File: src/rtl/noc_packet_injector_if.sv
// Bundles the command, PE payload and flit-stream signals of noc_packet_injector.
// The "master" modport is the injector side (it masters the flit stream);
// the "slave" modport is the surrounding PE/switch environment.
// Optional macro NOC_TX_STATS_EN adds the packet and error counter outputs.
interface noc_packet_injector_if;
    logic        i_cmd_valid;
    logic        o_cmd_ready;
    logic [7:0]  i_cmd_dest;
    logic [7:0]  i_cmd_len;
    logic [23:0] i_pe_data;
    logic        i_pe_valid;
    logic        o_pe_ready;
    logic [31:0] o_data;
    logic        o_data_valid;
    logic        i_data_ready;
    logic        o_busy;
    logic        o_err;
`ifdef NOC_TX_STATS_EN
    logic [15:0] o_pkt_count;
    logic [7:0]  o_err_count;
`endif

    modport master (
        input  i_cmd_valid,
        output o_cmd_ready,
        input  i_cmd_dest,
        input  i_cmd_len,
        input  i_pe_data,
        input  i_pe_valid,
        output o_pe_ready,
        output o_data,
        output o_data_valid,
        input  i_data_ready,
        output o_busy,
`ifdef NOC_TX_STATS_EN
        output o_pkt_count,
        output o_err_count,
`endif
        output o_err
    );

    modport slave (
        output i_cmd_valid,
        input  o_cmd_ready,
        output i_cmd_dest,
        output i_cmd_len,
        output i_pe_data,
        output i_pe_valid,
        input  o_pe_ready,
        input  o_data,
        input  o_data_valid,
        output i_data_ready,
        input  o_busy,
`ifdef NOC_TX_STATS_EN
        input  o_pkt_count,
        input  o_err_count,
`endif
        input  o_err
    );
endinterface

File: src/rtl/noc_packet_injector.sv
// PE-side packet injector: accepts a (dest, len) command, emits a header flit
// {dest, MyAddr, seq, len} followed by len payload flits {dest, pe_word}
// through a single-stage valid/ready output register.
// Optional macro NOC_TX_STATS_EN adds saturating packet/error counters.
module noc_packet_injector #(
    parameter int DataWidth = 32,
    parameter int MyAddr    = 0,
    parameter int MaxAddr   = 15,
    parameter int MaxLen    = 255
) (
    input logic                  i_clk,
    input logic                  i_reset,
    noc_packet_injector_if.master bus
);

    localparam logic [7:0] MY_ADDR  = 8'(MyAddr);
    localparam logic [7:0] MAX_ADDR = 8'(MaxAddr);
    localparam logic [7:0] MAX_LEN  = 8'(MaxLen);

    typedef enum logic [0:0] {
        IDLE = 1'b0,
        PAY  = 1'b1
    } state_t;

    state_t               state;
    state_t               state_next;

    logic [DataWidth-1:0] data_q;
    logic                 data_valid_q;
    logic                 err_q;
    logic [7:0]           seq_q;
    logic [7:0]           dest_q;
    logic [7:0]           remaining_q;

    logic                 free;
    logic                 cmd_ready;
    logic                 pe_ready;
    logic                 cmd_fire;
    logic                 cmd_bad;
    logic                 cmd_ok;
    logic                 pe_fire;
    logic                 last_word;

    // Output register can take a new flit when empty or being drained this cycle.
    assign free      = ~data_valid_q | bus.i_data_ready;

    assign cmd_fire  = bus.i_cmd_valid & cmd_ready;
    assign cmd_bad   = (bus.i_cmd_dest > MAX_ADDR) | (bus.i_cmd_len > MAX_LEN);
    assign cmd_ok    = cmd_fire & ~cmd_bad;
    assign pe_fire   = bus.i_pe_valid & pe_ready;
    assign last_word = pe_fire & (remaining_q == 8'd1);

    // State register.
    always_ff @(posedge i_clk) begin
        if (i_reset) begin
            state <= IDLE;
        end else begin
            state <= state_next;
        end
    end

    // Next-state logic: header-only packets never leave IDLE.
    always_comb begin
        state_next = state;
        unique case (state)
            IDLE: begin
                if (cmd_ok && (bus.i_cmd_len != 8'd0)) begin
                    state_next = PAY;
                end
            end
            PAY: begin
                if (last_word) begin
                    state_next = IDLE;
                end
            end
            default: state_next = IDLE;
        endcase
    end

    // Handshake readies; both are held low during reset.
    always_comb begin
        cmd_ready = 1'b0;
        pe_ready  = 1'b0;
        if (!i_reset) begin
            unique case (state)
                IDLE:    cmd_ready = free;
                PAY:     pe_ready  = free;
                default: begin
                    cmd_ready = 1'b0;
                    pe_ready  = 1'b0;
                end
            endcase
        end
    end

    // Output flit register: load header or payload, otherwise drain on ready.
    always_ff @(posedge i_clk) begin
        if (i_reset) begin
            data_q       <= '0;
            data_valid_q <= 1'b0;
        end else if (cmd_ok) begin
            data_q       <= {bus.i_cmd_dest, MY_ADDR, seq_q, bus.i_cmd_len};
            data_valid_q <= 1'b1;
        end else if (pe_fire) begin
            data_q       <= {dest_q, bus.i_pe_data};
            data_valid_q <= 1'b1;
        end else if (bus.i_data_ready) begin
            data_valid_q <= 1'b0;
        end
    end

    // Packet context: sequence number, latched destination, words left.
    always_ff @(posedge i_clk) begin
        if (i_reset) begin
            seq_q       <= '0;
            dest_q      <= '0;
            remaining_q <= '0;
        end else if (cmd_ok) begin
            seq_q       <= seq_q + 8'd1;
            dest_q      <= bus.i_cmd_dest;
            remaining_q <= bus.i_cmd_len;
        end else if (pe_fire) begin
            remaining_q <= remaining_q - 8'd1;
        end
    end

    // Single-cycle error pulse for a rejected command.
    always_ff @(posedge i_clk) begin
        if (i_reset) begin
            err_q <= 1'b0;
        end else begin
            err_q <= cmd_fire & cmd_bad;
        end
    end

    assign bus.o_cmd_ready  = cmd_ready;
    assign bus.o_pe_ready   = pe_ready;
    assign bus.o_data       = data_q;
    assign bus.o_data_valid = data_valid_q;
    assign bus.o_err        = err_q;
    assign bus.o_busy       = (state != IDLE) | data_valid_q;

`ifdef NOC_TX_STATS_EN
    logic        hdr_q;
    logic [15:0] pkt_count_q;
    logic [7:0]  err_count_q;

    // Tracks whether the flit in the output register is a header, so the
    // packet count advances on the header's downstream handshake.
    always_ff @(posedge i_clk) begin
        if (i_reset) begin
            hdr_q <= 1'b0;
        end else if (cmd_ok) begin
            hdr_q <= 1'b1;
        end else if (pe_fire) begin
            hdr_q <= 1'b0;
        end
    end

    // Saturating counters for accepted headers and rejected commands.
    always_ff @(posedge i_clk) begin
        if (i_reset) begin
            pkt_count_q <= '0;
            err_count_q <= '0;
        end else begin
            if (data_valid_q && bus.i_data_ready && hdr_q && (pkt_count_q != '1)) begin
                pkt_count_q <= pkt_count_q + 16'd1;
            end
            if (cmd_fire && cmd_bad && (err_count_q != '1)) begin
                err_count_q <= err_count_q + 8'd1;
            end
        end
    end

    assign bus.o_pkt_count = pkt_count_q;
    assign bus.o_err_count = err_count_q;
`endif

endmodule

File: src/flat_wrapper.sv
// flat-port wrapper written by rule: the top's interface ports become plain ports
module noc_packet_injector_flat 
#(
    parameter int DataWidth = 32,
    parameter int MyAddr    = 0,
    parameter int MaxAddr   = 15,
    parameter int MaxLen    = 255
)
  (i_clk, i_reset, bus_i_cmd_valid, bus_o_cmd_ready, bus_i_cmd_dest, bus_i_cmd_len, bus_i_pe_data, bus_i_pe_valid, bus_o_pe_ready, bus_o_data, bus_o_data_valid, bus_i_data_ready, bus_o_busy, bus_o_err);
  noc_packet_injector_if bus_i ();
  input logic i_clk;
  input logic i_reset;
  input wire logic [$bits(bus_i.i_cmd_valid)-1:0] bus_i_cmd_valid;
  output wire logic [$bits(bus_i.o_cmd_ready)-1:0] bus_o_cmd_ready;
  input wire logic [$bits(bus_i.i_cmd_dest)-1:0] bus_i_cmd_dest;
  input wire logic [$bits(bus_i.i_cmd_len)-1:0] bus_i_cmd_len;
  input wire logic [$bits(bus_i.i_pe_data)-1:0] bus_i_pe_data;
  input wire logic [$bits(bus_i.i_pe_valid)-1:0] bus_i_pe_valid;
  output wire logic [$bits(bus_i.o_pe_ready)-1:0] bus_o_pe_ready;
  output wire logic [$bits(bus_i.o_data)-1:0] bus_o_data;
  output wire logic [$bits(bus_i.o_data_valid)-1:0] bus_o_data_valid;
  input wire logic [$bits(bus_i.i_data_ready)-1:0] bus_i_data_ready;
  output wire logic [$bits(bus_i.o_busy)-1:0] bus_o_busy;
  output wire logic [$bits(bus_i.o_err)-1:0] bus_o_err;
  assign bus_i.i_cmd_valid = bus_i_cmd_valid;
  assign bus_o_cmd_ready = bus_i.o_cmd_ready;
  assign bus_i.i_cmd_dest = bus_i_cmd_dest;
  assign bus_i.i_cmd_len = bus_i_cmd_len;
  assign bus_i.i_pe_data = bus_i_pe_data;
  assign bus_i.i_pe_valid = bus_i_pe_valid;
  assign bus_o_pe_ready = bus_i.o_pe_ready;
  assign bus_o_data = bus_i.o_data;
  assign bus_o_data_valid = bus_i.o_data_valid;
  assign bus_i.i_data_ready = bus_i_data_ready;
  assign bus_o_busy = bus_i.o_busy;
  assign bus_o_err = bus_i.o_err;
  noc_packet_injector #(.DataWidth(DataWidth), .MyAddr(MyAddr), .MaxAddr(MaxAddr), .MaxLen(MaxLen)) u_core (.i_clk(i_clk), .i_reset(i_reset), .bus(bus_i));
endmodule
File: config.mk
export PLATFORM = ihp-sg13g2
export DESIGN_NAME = noc_packet_injector_flat
export DESIGN_NICKNAME = d
export VERILOG_FILES = /design/src/rtl/noc_packet_injector_if.sv /design/src/rtl/noc_packet_injector.sv /design/src/flat_wrapper.sv
export SDC_FILE = /design/constraint.sdc
export NUM_CORES = 1
export LEC_CHECK = 0
export BUFFER_PORTS_ARGS = -buffer_cell sg13g2_buf_2
export CORE_UTILIZATION = 25
export DETAILED_ROUTE_END_ITERATION = 16
export GPL_TIMING_DRIVEN = 1
export HOLD_SLACK_MARGIN = 0.06
export PLACE_DENSITY = 0.44
export RECOVER_POWER = 100
export SYNTH_ARGS = -nofsm -noshare
export SYNTH_HDL_FRONTEND = slang
export SYNTH_SLANG_ARGS = --single-unit
File: constraint.sdc
create_clock -name i_clk -period 1.2 [get_ports i_clk]
set_input_delay 0.06 -clock i_clk [delete_from_list [all_inputs] [get_ports i_clk]]
set_output_delay 0.06 -clock i_clk [all_outputs]
set_load 0.05 [all_outputs]
### Word level (Yosys, flattened, before mapping)

Index checks and enable logic that the tools add are counted.

* bitwise gates (word level): 10
* multiplexer cells: 14
* reductions and logical operators: 5
* equal/unequal tests: 1
* $lt $le $gt $ge: 1
* add/subtract/negate cells: 2

Operators with widths (number)
* two-way mux 32 bit: 2
* two-way mux 8 bit: 2
* two-way mux 1 bit: 9
* adder 8 x 1 -> 8 bit, second input constant: 1
* == test 8 x 1 -> 1 bit, second input constant: 1
* > comparator 8 x 4 -> 1 bit, second input constant: 1
* nonzero test 8 bit: 1
* subtractor 8 x 1 -> 8 bit, second input constant: 1
* AND 1 bit: 5
* NOT 1 bit: 3
* nonzero test 3 bit: 1
* bitwise OR 1 bit: 2
* one-hot mux 1 bit (2 select lines): 1
* nonzero test 2 bit: 1
* OR reduction 2 bit: 1
* logical AND 1 bit: 1

* flip-flop bits (word level): 59
* output and inout port bits: 37
* bits of input ports: 45
* word-level logic and storage cells: 41

### Logic depth before layout (Yosys ltp)

Gate-level depths: netlist (run 1).

* depth after elaboration: 9
* mapped depth: 8
* depth with buffers taken out: 5

### Worst setup path before layout (run 1)

Ideal clock, no wire load.

* path type: flip-flop to flip-flop
* start: register u_core.data_valid_q, in the netlist u_core.bus.o_data_valid
* end: register u_core.data_q[29], in the netlist u_core.bus.o_data[29]
* buffers on the path: 1
* period minus slack after synthesis: 1.237 ns
* stages on the path, launching flop included: 7
* arrival: 1.111 ns
* required time: 1.074 ns
* setup time: 0.126 ns
* setup slack: -0.037 ns
* cell sequence: dfrbpq_1 nand2b_2 and2_1 nand2_1 buf_1 nand3_1 a21oi_1

* elaborated cells between the ends (all ways): 11
* classes of those cells: mux (5); bitwise (5); reduce/logical (1)

RTL lines
* from (decl): RTL line noc_packet_injector.sv:29 `logic data_valid_q;`
* from (signal assigned): RTL line noc_packet_injector.sv:100 `data_valid_q <= 1'b0;`
* from (signal assigned): RTL line noc_packet_injector.sv:103 `data_valid_q <= 1'b1;`
* from (signal assigned): RTL line noc_packet_injector.sv:106 `data_valid_q <= 1'b1;`
* NOT 1 bit: RTL line noc_packet_injector.sv:45 `assign free = ~data_valid_q | bus.i_data_ready;`
* bitwise OR 1 bit: RTL line noc_packet_injector.sv:45
* two-way mux 1 bit: RTL line noc_packet_injector.sv:85 `unique case (state)`
* two-way mux 1 bit: RTL line noc_packet_injector.sv:84 `if (!i_reset) begin`
* net bus_o_pe_ready: RTL line flat_wrapper.sv:19 `output wire logic [$bits(bus_i.o_pe_ready)-1:0] bus_o_pe_ready;`
* AND 1 bit: RTL line noc_packet_injector.sv:50 `assign pe_fire = bus.i_pe_valid & pe_ready;`
* nonzero test 2 bit (no source line)
* to (signal assigned): RTL line noc_packet_injector.sv:102 `data_q <= {bus.i_cmd_dest, MY_ADDR, seq_q, bus.i_cmd_len};`
* to (signal assigned): RTL line noc_packet_injector.sv:105 `data_q <= {dest_q, bus.i_pe_data};`
* to (decl): RTL line noc_packet_injector.sv:28 `logic [DataWidth-1:0] data_q;`

The timed path passes the listed nets, and every way through them passes these cells.
A chain may end at the register's enable or synchronous reset.

### Worst setup path in the final report (run 1)

* start: input port bus_i_data_ready
* end: register u_core.data_q[0], in the netlist u_core.bus.o_data[0]

* cells in the longest elaborated chain, start to end: 6
* elaborated cells between the ends (all ways): 10
* classes of those cells: mux (5); bitwise (4); reduce/logical (1)

RTL lines
* from (decl): RTL line flat_wrapper.sv:22 `input wire logic [$bits(bus_i.i_data_ready)-1:0] bus_i_data_ready;`
* bitwise OR 1 bit *: RTL line noc_packet_injector.sv:45
* two-way mux 1 bit: RTL line noc_packet_injector.sv:85
* two-way mux 1 bit: RTL line noc_packet_injector.sv:84
* AND 1 bit: RTL line noc_packet_injector.sv:47 `assign cmd_fire = bus.i_cmd_valid & cmd_ready;`
* AND 1 bit: RTL line noc_packet_injector.sv:49 `assign cmd_ok = cmd_fire & ~cmd_bad;`
* two-way mux 32 bit or nonzero test 2 bit (tied branches)

Mark *: on every way between the ends. The rest lies on a longest branch, timed or not.

==> metrics.md, run 1 <==
| Metric | Value |
|---|---|
| Status | finished with violations |
| Violations in the final reports | fanout limit |
| RSZ-0062 raised after global routing | true |
| Yosys cell types | 29 |
| Global-route wire length before repair | ~18000 um |
| Leakage | roughly 0.76 uW |
| Htree depth | 4 |
| Max_cap viols | 0 |
| Die H | around 180 um |
| GRT Residual Overflow | 0 |
| PD cells | 751 nW/um^2 |
| Nets | roughly 530 |
| CTS tree | built |
| Fin crit share | 0.954 |
| DRC Markers | 0 |
| CTS clk-pin slew, worst paths | about 0.03 ns |
| Period minus WS final | 1.15 ns |
| CTS Buffer Depth | 2 |
| DPL Wire Length | ~8900 um |
| Clock skew | between 0.01 and 0.015 ns |
| Yosys reg bits | 59 |
| Routed len/inst | about 23 um |
| Area growth from synthesis to layout | 54.2% |
| Root buf cell | buf_8 |
| Final wirelength | around 11000 um |
| Vias | between 2000 and 2500 |
| Worst vdd rail ir drop | 0.0101 V |
| Initial antenna violation count | 0 |
| Fmax achieved | approximately 870 MHz |
| Hold slack final | about 0.076 ns |
| Wire length on Metal4 | around 82 um |
| Initial Utilization | 0.258 |
| ANT cells | 0 |
| Cts bufs inserted | 17 |
| Ratio of cells with drive above 1 in the final layout | 0.171 |
| Num ports | between 80 and 90 |
| Die Wd | between 150 and 200 um |
| Fin. max-slew vios | 0 |
| Type of the worst setup path | in -> reg |
| Hold WC Path Type | in -> reg |
| Syn_area_per_cell | around 18 um^2 |
| HP Start | i_reset |
| CP Capture Type | flop |
| # fillers | between 1000 and 1500 |
| Detail Route Antenna Nets | 0 |
| N_taps | 0 |
| Core area | ~19000 um^2 |
| Syn. warnings | 1 |
| Hold Fails Final Rpt | 0 |
| Crit path launch type | input pin |
| Largest net degree at the start of global routing | 17 |
| GPL Wtd Cong | about 0.5 |
| Setup ws final | around 0.055 ns |
| Iteration-0 DRC Markers | 53 |
| Slew margin rel. | 0.905 |
| I/O Buffers | a little over 80 |
| Overall Global Routing Usage | 0.0530 |
| Skew-Pair Late Insertion Delay | about 0.30 ns |
| Seq/Total Area, Yosys | 0.589 |
| Gate count of the mapped netlist | roughly 280 |
| Die ar. | 30600 um^2 |
| Crit path from | bus_i_data_ready |
| Critical Path RT | ~1.4 ns |
| Syn Std Cell Area | 4900 um^2 |
| Post-Place Worst Slack | ~0.01 ns |
| Routed length on Metal2 | 6500 um |
| Initial DRT Pass Iterations | 4 |
| CTS Sinks | 59 |
| Worst-margin pin slew | about 0.24 ns |
| Pins over their fanout limit | 1 |
| Vias in the first global route | 2695 |
| Row count | 36 |
| Final setup fails | 0 |
| Via/cell ratio | 5.09 |
| Critical Path Fanout Max | 8 |
| Critical R2R Launch | u_core.state |
| Metal3 wire length | ~5000 um |
| Worst EP arrival | roughly 1.3 ns |
==> report_power, final <==
| group | switching, uW | internal (uW) |
|---|---|---|
| registers | 4.55 | 2680 |
| logic | 111 | 128 |
| clock network | 750 | 2000 |
==> what timing repair did <==
action,4_1_cts,5_1_grt
setup buffers,0,1
setup endpoints to repair,0,34
gates resized for setup,0,7
hold buffers,39,0
endpoints found under the hold margin,42,0
==> worst max-delay path, stage by stage <==
cell           delay (ns)
dlygate4sd3_1        0.38
buf_2                0.08
nand2b_2             0.13
and4_2               0.15
buf_8                0.10
nor2_1               0.10
buf_2                0.16
nand2_1              0.07
a21oi_1              0.07
==> synth_stat cells <==
cell | n | area [um^2]
buf_4 | 1 | 14.5
buf_2 | 9 | 81.6
xor2_1 | 7 | 102
tiehi | 1 | 7.26
nor2b_1 | 1 | 9.07
nor2_1 | 17 | 123
nand2_1 | 51 | 370
nor3_1 | 2 | 18.1
nand4_1 | 5 | 54.4
inv_1 | 7 | 38.1
buf_8 | 2 | 47.2
and4_1 | 3 | 43.5
and3_1 | 1 | 12.7
dfrbpq_1 | 59 | 2890
a221oi_1 | 1 | 14.5
nand3b_1 | 1 | 12.7
or2_1 | 1 | 9.07
nor4_2 | 1 | 21.8
a22oi_1 | 29 | 315
buf_1 | 6 | 43.5
nor4_1 | 3 | 32.7
nand3_1 | 11 | 99.8
and2_1 | 10 | 90.7
nand2b_2 | 1 | 14.5
o21ai_1 | 1 | 9.07
or3_1 | 1 | 12.7
xnor2_1 | 2 | 29.0
a21oi_1 | 41 | 372
or4_1 | 1 | 14.5
==> through the flow <==
step,util,setup TNS [ns],cells,instance area [um^2],total power (uW)
finish,0.398,0,491,7560,5680
global route,0.398,-0.0196,491,7560,5860
CTS,0.400,0,490,7600,5740
detailed placement,0.325,0,429,6180,2870
global placement,0.325,0,429,6180,2870
floorplan,-,0,334,5330,2780
==> path summary, 6_finish.rpt <==
check                     endpoint  slack [ns]  cells past startpoint
min reg2reg       u_core.dest_q[5]        0.27                      1
min          u_core.remaining_q[5]        0.08                      3
max           u_core.bus.o_data[0]        0.05                      9
max reg2reg        u_core.seq_q[2]        0.11                      7
==> per-layer routing <==
layer   vias to the layer above  share of wire  track usage
Metal5                        -        0.00052            0
Metal4                        2         0.0072            0
Metal3                       20           0.42       0.0797
Metal2                     1087           0.57        0.139
Metal1                     1390              -            -
==> final cells by class <==
type                       count  area (um^2)  share of cell area
sequential                    59         2890               0.382
multi-input combinational    191         1790               0.237
timing repair buffer         153         1640               0.217
clock buffer                  17          749              0.0991
tie                           59          428              0.0566
inverter                       7         38.1             0.00504
clock inverter                 5         27.2             0.00360
==> state kept, by name, summed over array words and instances, names as in the netlist <==
| register | cells |
|---|---|
| u_core.bus.o_err | 1 |
| u_core.dest_q | 8 |
| u_core.state | 1 |
| u_core.bus.o_data | 32 |
| u_core.seq_q | 8 |
| u_core.remaining_q | 8 |
| u_core.bus.o_data_valid | 1 |
==> cell usage in the layout, fill, tap and decap left out, types with 2 or more instances in the layout <==
master,count
nand2_1,51
buf_8,4
buf_2,53
dlygate4sd3_1,39
nor3_1,2
xor2_1,7
and2_1,9
tiehi,59
inv_1,12
nor4_1,3
buf_1,54
xnor2_1,2
buf_16,16
buf_4,4
a22oi_1,29
nor2_1,16
nand3_1,11
nand4_1,5
and4_1,2
a21oi_1,41
dfrbpq_1,59
==> kinds of logic (layout without fill, tap and decap cells) <==
group	after synthesis	after routing	share of synthesized area
buffers and inverters	25	182	0.0459
AND/OR/NAND/NOR	110	110	0.192
other	1	59	0.00148
XOR/XNOR	9	9	0.0266
AO/OA/AOI/OAI	72	72	0.145
flip-flops	59	59	0.589
No activity file was read; power rests on OpenSTA's default activity.
==> run 2: changes to the inputs <==
CORE_MARGIN = 35   (was default)
==> metrics.md, run 2 (synthesized netlist as in run 1, its figures left out) <==
| Metric | Value |
|---|---|
| Hold Fails Final Rpt | 0 (unchanged) |
| Status | finished with violations (unchanged) |
| GRT Residual Overflow | 0 (unchanged) |
| Violations in the final reports | fanout limit (unchanged) |
| Routed len/inst | 26.9 um (was 23.3 um) |
| Row count | 36 (unchanged) |
| CTS clk-pin slew, worst paths | 0.03 ns (about the same) |
| Die ar. | 44100 um^2 (was 30600 um^2) |
| Initial antenna violation count | 0 (unchanged) |
| Root buf cell | buf_8 (unchanged) |
| Post-Place Worst Slack | 0.0293 ns (was 0.0100 ns) |
| Largest net degree at the start of global routing | 17 (unchanged) |
| Htree depth | 4 (unchanged) |
| Num ports | 82 (unchanged) |
| DRC Markers | 0 (unchanged) |
| GPL Wtd Cong | 0.525 (was 0.507) |
| Reg2reg setup slack | 0.09 ns (was 0.11 ns) |
| Max_cap viols | 0 (unchanged) |
| Detail Route Antenna Nets | 0 (unchanged) |
| Skew-Pair Late Insertion Delay | 0.29 ns (was 0.30 ns) |
| Max FFs per register | 32 (unchanged) |
| N_taps | 0 (unchanged) |
| Placed cells | 432 (was 429) |
| Clock skew | 0.00768 ns (was 0.0127 ns) |
| Final setup fails | 0 (unchanged) |
| Final core occ | 0.398 (about the same) |
| Vias in the first global route | 2801 (was 2695) |
| Overall Global Routing Usage | 0.0414 (was 0.0530) |
| Worst EP arrival | 1.28 ns (was 1.31 ns) |
| Nets | 536 (was 533) |
| Pins over their fanout limit | 1 (unchanged) |
| Type of the worst setup path | reg -> reg (was in -> reg) |
| Worst vdd rail ir drop | 0.0144 V (was 0.0101 V) |
| Iteration-0 DRC Markers | 71 (was 53) |
| Vias | 2508 (was 2499) |
| ANT cells | 0 (unchanged) |
| Period minus WS final | 1.11 ns (was 1.15 ns) |
| Critical Path RT | 1.37 ns (was 1.36 ns) |
| Fin crit share | 0.926 (was 0.954) |
| Core area | 19000 um^2 (unchanged) |
| Hold WC Path Type | in -> reg (unchanged) |
| Via/cell ratio | 5.08 (was 5.09) |
| I/O Buffers | 81 (unchanged) |
| Initial DRT Pass Iterations | 4 (unchanged) |
| CP Capture Type | flop (unchanged) |
| Cts bufs inserted | 17 (unchanged) |
| Slew margin rel. | 0.900 (was 0.905) |
| Crit path launch type | flop (was input pin) |
| Leakage | 0.757 uW (was 0.760 uW) |
| Final wirelength | 13300 um (was 11500 um) |
| Most frequent cells in the layout | dfrbpq_1 (59), tiehi (59), buf_2 (56), buf_1 (56), nand2_1 (51) (was dfrbpq_1 (59), tiehi (59), buf_1 (54), buf_2 (53), nand2_1 (51)) |
| Critical Path Fanout Max | 8 (unchanged) |
| Die H | 210 um (was 175 um) |
| Ratio of cells with drive above 1 in the final layout | 0.170 (was 0.171) |
| CTS tree | built (unchanged) |
| Die Wd | 210 um (was 175 um) |
| PD cells | 750 nW/um^2 (was 751 nW/um^2) |
| Fin. max-slew vios | 0 (unchanged) |
| Initial Utilization | 0.258 (unchanged) |
| Area growth from synthesis to layout | 54.4% (was 54.2%) |
| DPL Wire Length | 10500 um (was 8920 um) |
| Fmax achieved | 900 MHz (was 873 MHz) |
| Worst-margin pin slew | 0.250 ns (was 0.239 ns) |
| Global-route wire length before repair | 20100 um (was 17900 um) |
| Fin cells | 494 (was 491) |
| CTS Buffer Depth | 2 (unchanged) |
| Setup ws final | 0.0890 ns (was 0.0549 ns) |
| CTS Sinks | 59 (unchanged) |
-- run 2: cell count changes in the layout (fill, tap and decap cells not counted) --
cell / delta
nor2b_2: -1
nor2b_1: +1
buf_4: -2
buf_2: +3
buf_1: +2
-- run 2: layout make-up --
type                    count  area [um^2]
clock buffers              17          749
clock inverters             5         27.2
fillers                  1226        11400
inverters                   7         38.1
multi-input cells         191         1790
flip-flops and latches     59         2890
tie cells                  59          428
repair buffers            156         1650
-- run 2: layer usage --
layer,wire length (um),GRT usage,share of wire
Metal2,7730,0.106,0.58
Metal3,5510,0.0636,0.41
Metal4,60,0,0.0045
Metal5,0,0,0
-- run 2: repair_timing --
| item | in CTS | in global routing |
|---|---|---|
| hold buffers | 39 | 0 |
| gates resized for setup | 0 | 8 |
| setup buffers | 0 | 1 |
| setup endpoints to repair | 0 | 28 |
| hold endpoints to repair | 42 | 0 |
-- run 2: worst max-delay path: stages, from the launching register on --
cell	delay (ns)
dfrbpq_1	0.20
nor2_1	0.08
and4_2	0.24
buf_2	0.14
nand4_1	0.14
xor2_1	0.12
nor2_1	0.05
-- run 2: per-stage QoR --
stage | hold WS [ns] | instance area (um^2) | power (uW) | TNS (ns)
6_report | 0.111 | 7570 | 5680 | 0
5_1_grt | 0.116 | 7570 | 5860 | -0.0120
4_1_cts | 0.0909 | 7610 | 5750 | 0
3_5_place_dp | 0.232 | 6200 | 2870 | 0
3_3_place_gp | 0.232 | 6200 | 2870 | 0
2_1_floorplan | 0.146 | 5330 | 2780 | 0
-- run 2: worst paths after layout --
path / startpoint / endpoint / cells after the start
max: u_core.state / u_core.seq_q[4] / 6
min: bus_i_pe_valid / u_core.remaining_q[1] / 4
max reg2reg: u_core.state / u_core.seq_q[4] / 6
min reg2reg: u_core.dest_q[5] / u_core.dest_q[5] / 1
-- run 2: power by group --
part / total [uW] / switching (uW) / internal (uW)
clock network: 2750 / 751 / 2000
logic: 242 / 114 / 128
registers: 2680 / 4.50 / 2680
==> run 3: changes to the inputs <==
PLACE_DENSITY = default   (was 0.44)
==> metrics.md, run 3 (synthesized netlist as in run 1, its figures left out) <==
| Metric | Value |
|---|---|
| Status | finished with violations (unchanged) |
| Violations in the final reports | fanout limit (unchanged) |
| Type of the worst setup path | in -> reg (was reg -> reg) |
| Ratio of cells with drive above 1 in the final layout | 0.169 (was 0.170) |
| FF/Latch Area | 2890 um^2 (unchanged) |
| Die H | 210 um (unchanged) |
| Worst vdd rail ir drop | 0.0161 V (was 0.0144 V) |
| Vias | 2642 (was 2508) |
| Num ports | 82 (unchanged) |
| Cts bufs inserted | 17 (unchanged) |
| Area growth from synthesis to layout | 54.3% (was 54.4%) |
| PD cells | 750 nW/um^2 (about the same) |
| GPL Wtd Cong | 0.531 (was 0.525) |
| Slew margin rel. | 0.894 (was 0.900) |
| Iteration-0 DRC Markers | 134 (was 71) |
| Row count | 36 (unchanged) |
| Largest net degree at the start of global routing | 17 (unchanged) |
| Leakage | 0.769 uW (was 0.757 uW) |
| Fin cells | 492 (was 494) |
| CP Capture Type | flop (unchanged) |
| Final wirelength | 13600 um (was 13300 um) |
| Design area | 7570 um^2 (about the same) |
| # fillers | 1176 (was 1226) |
| RSZ-0062 raised after global routing | true |
| I/O Buffers | 81 (unchanged) |
| CTS tree | built (unchanged) |
| Fin. max-slew vios | 0 (unchanged) |
| DRC Markers | 0 (unchanged) |
| Wire length on Metal4 | 304 um (was 60 um) |
| Global-route wire length before repair | 20200 um (was 20100 um) |
| Skew-Pair Late Insertion Delay | 0.29 ns (about the same) |
| Die Wd | 210 um (unchanged) |
| Detail Route Antenna Nets | 0 (unchanged) |
| Vias in the first global route | 2775 (was 2801) |
| N_taps | 0 (unchanged) |
| Overall Global Routing Usage | 0.0412 (was 0.0414) |
| Pins over their fanout limit | 1 (unchanged) |
| Nets | 534 (was 536) |
| Fmax achieved | 860 MHz (was 900 MHz) |
| Core area | 19000 um^2 (unchanged) |
| Die ar. | 44100 um^2 (unchanged) |
| Htree depth | 4 (unchanged) |
| Final setup fails | 0 (unchanged) |
| CTS Buffer Depth | 2 (unchanged) |
| Initial antenna violation count | 0 (unchanged) |
| Period minus WS final | 1.16 ns (was 1.11 ns) |
| GRT Residual Overflow | 0 (unchanged) |
| Dpl cell area | 6180 um^2 (was 6200 um^2) |
| Critical Path RT | 1.36 ns (was 1.37 ns) |
| Root buf cell | buf_8 (unchanged) |
| Hold WC Path Type | in -> reg (unchanged) |
| Worst EP arrival | 1.32 ns (was 1.28 ns) |
| Max_cap viols | 0 (unchanged) |
| Initial Utilization | 0.258 (unchanged) |
| DPL Wire Length | 10700 um (was 10500 um) |
| Placed cells | 429 (was 432) |
| Routed len/inst | 27.7 um (was 26.9 um) |
| Fin crit share | 0.969 (was 0.926) |
| Most frequent cells in the layout | dfrbpq_1 (59), tiehi (59), buf_2 (55), buf_1 (55), nand2_1 (50) (was dfrbpq_1 (59), tiehi (59), buf_2 (56), buf_1 (56), nand2_1 (51)) |
| CTS clk-pin slew, worst paths | 0.03 ns (about the same) |
| Metal3 wire length | 5310 um (was 5510 um) |
| Multi-input logic area | 1790 um^2 (unchanged) |
| Initial DRT Pass Iterations | 4 (unchanged) |
| Critical Path Fanout Max | 8 (unchanged) |
| CTS Sinks | 59 (unchanged) |
| Hold Fails Final Rpt | 0 (unchanged) |
| Via/cell ratio | 5.37 (was 5.08) |
| ANT cells | 0 (unchanged) |
| Max FFs per register | 32 (unchanged) |
| Crit path launch type | input pin (was flop) |
| Routed length on Metal2 | 8040 um (was 7730 um) |
| Clock skew | 0.00361 ns (was 0.00768 ns) |
| Worst-margin pin slew | 0.267 ns (was 0.250 ns) |
-- run 3: path summary, 6_finish.rpt --
kind                    startpoint  slack (ns)  cells past startpoint               endpoint
setup / recovery           i_reset        0.04                      8        u_core.seq_q[7]
hold / removal      bus_i_pe_valid        0.09                      4  u_core.bus.o_data[29]
setup reg to reg      u_core.state        0.09                      6        u_core.seq_q[7]
hold reg to reg   u_core.dest_q[4]        0.27                      1       u_core.dest_q[4]
-- run 3: cell type report --
| type | instances | share of cell area |
|---|---|---|
| multi-input combinational | 191 | 0.236 |
| tie | 59 | 0.0566 |
| sequential | 59 | 0.382 |
| inverter | 7 | 0.00504 |
| clock inverter | 5 | 0.00360 |
| clock buffer | 17 | 0.0990 |
| timing repair buffer | 154 | 0.217 |
-- run 3: through the flow --
step | util | TNS (ns) | power [uW] | setup slack, ns | hold WS (ns)
after floorplan | - | 0 | 2780 | 0.0218 | 0.146
after global placement | 0.325 | 0 | 2860 | 0.0504 | 0.230
after detailed placement | 0.325 | 0 | 2870 | 0.0234 | 0.234
after CTS | 0.399 | 0 | 5730 | 0.00423 | 0.109
after global routing | 0.398 | -0.0879 | 5830 | -0.0251 | 0.0985
final | 0.398 | 0 | 5670 | 0.0371 | 0.0909
-- run 3: timing repair --
action                                  in CTS  in global routing
hold buffers                                39                  0
hold endpoints to repair                    42                  0
setup buffers                                0                  2
endpoints found under the setup margin       0                 43
resized for setup                            0                 10
-- run 3: routing by layer --
metal,global-route usage,part of all wire
Metal2,0.109,0.59
Metal4,0.00155,0.022
Metal5,0,0
Metal3,0.0596,0.39
-- run 3: where the power goes --
part	total, uW	switching [uW]	internal [uW]
clock	2750	746	2000
combinational	242	115	127
sequential	2680	4.57	2680
total	5670	866	4810
-- run 3: worst max-delay path, stage by stage --
cell and delay (ns):
dlygate4sd3_1 0.36, buf_2 0.11, nor2_1 0.11, and4_2 0.26
buf_8 0.12, nand4_1 0.12, xor2_1 0.12, nor2_1 0.06
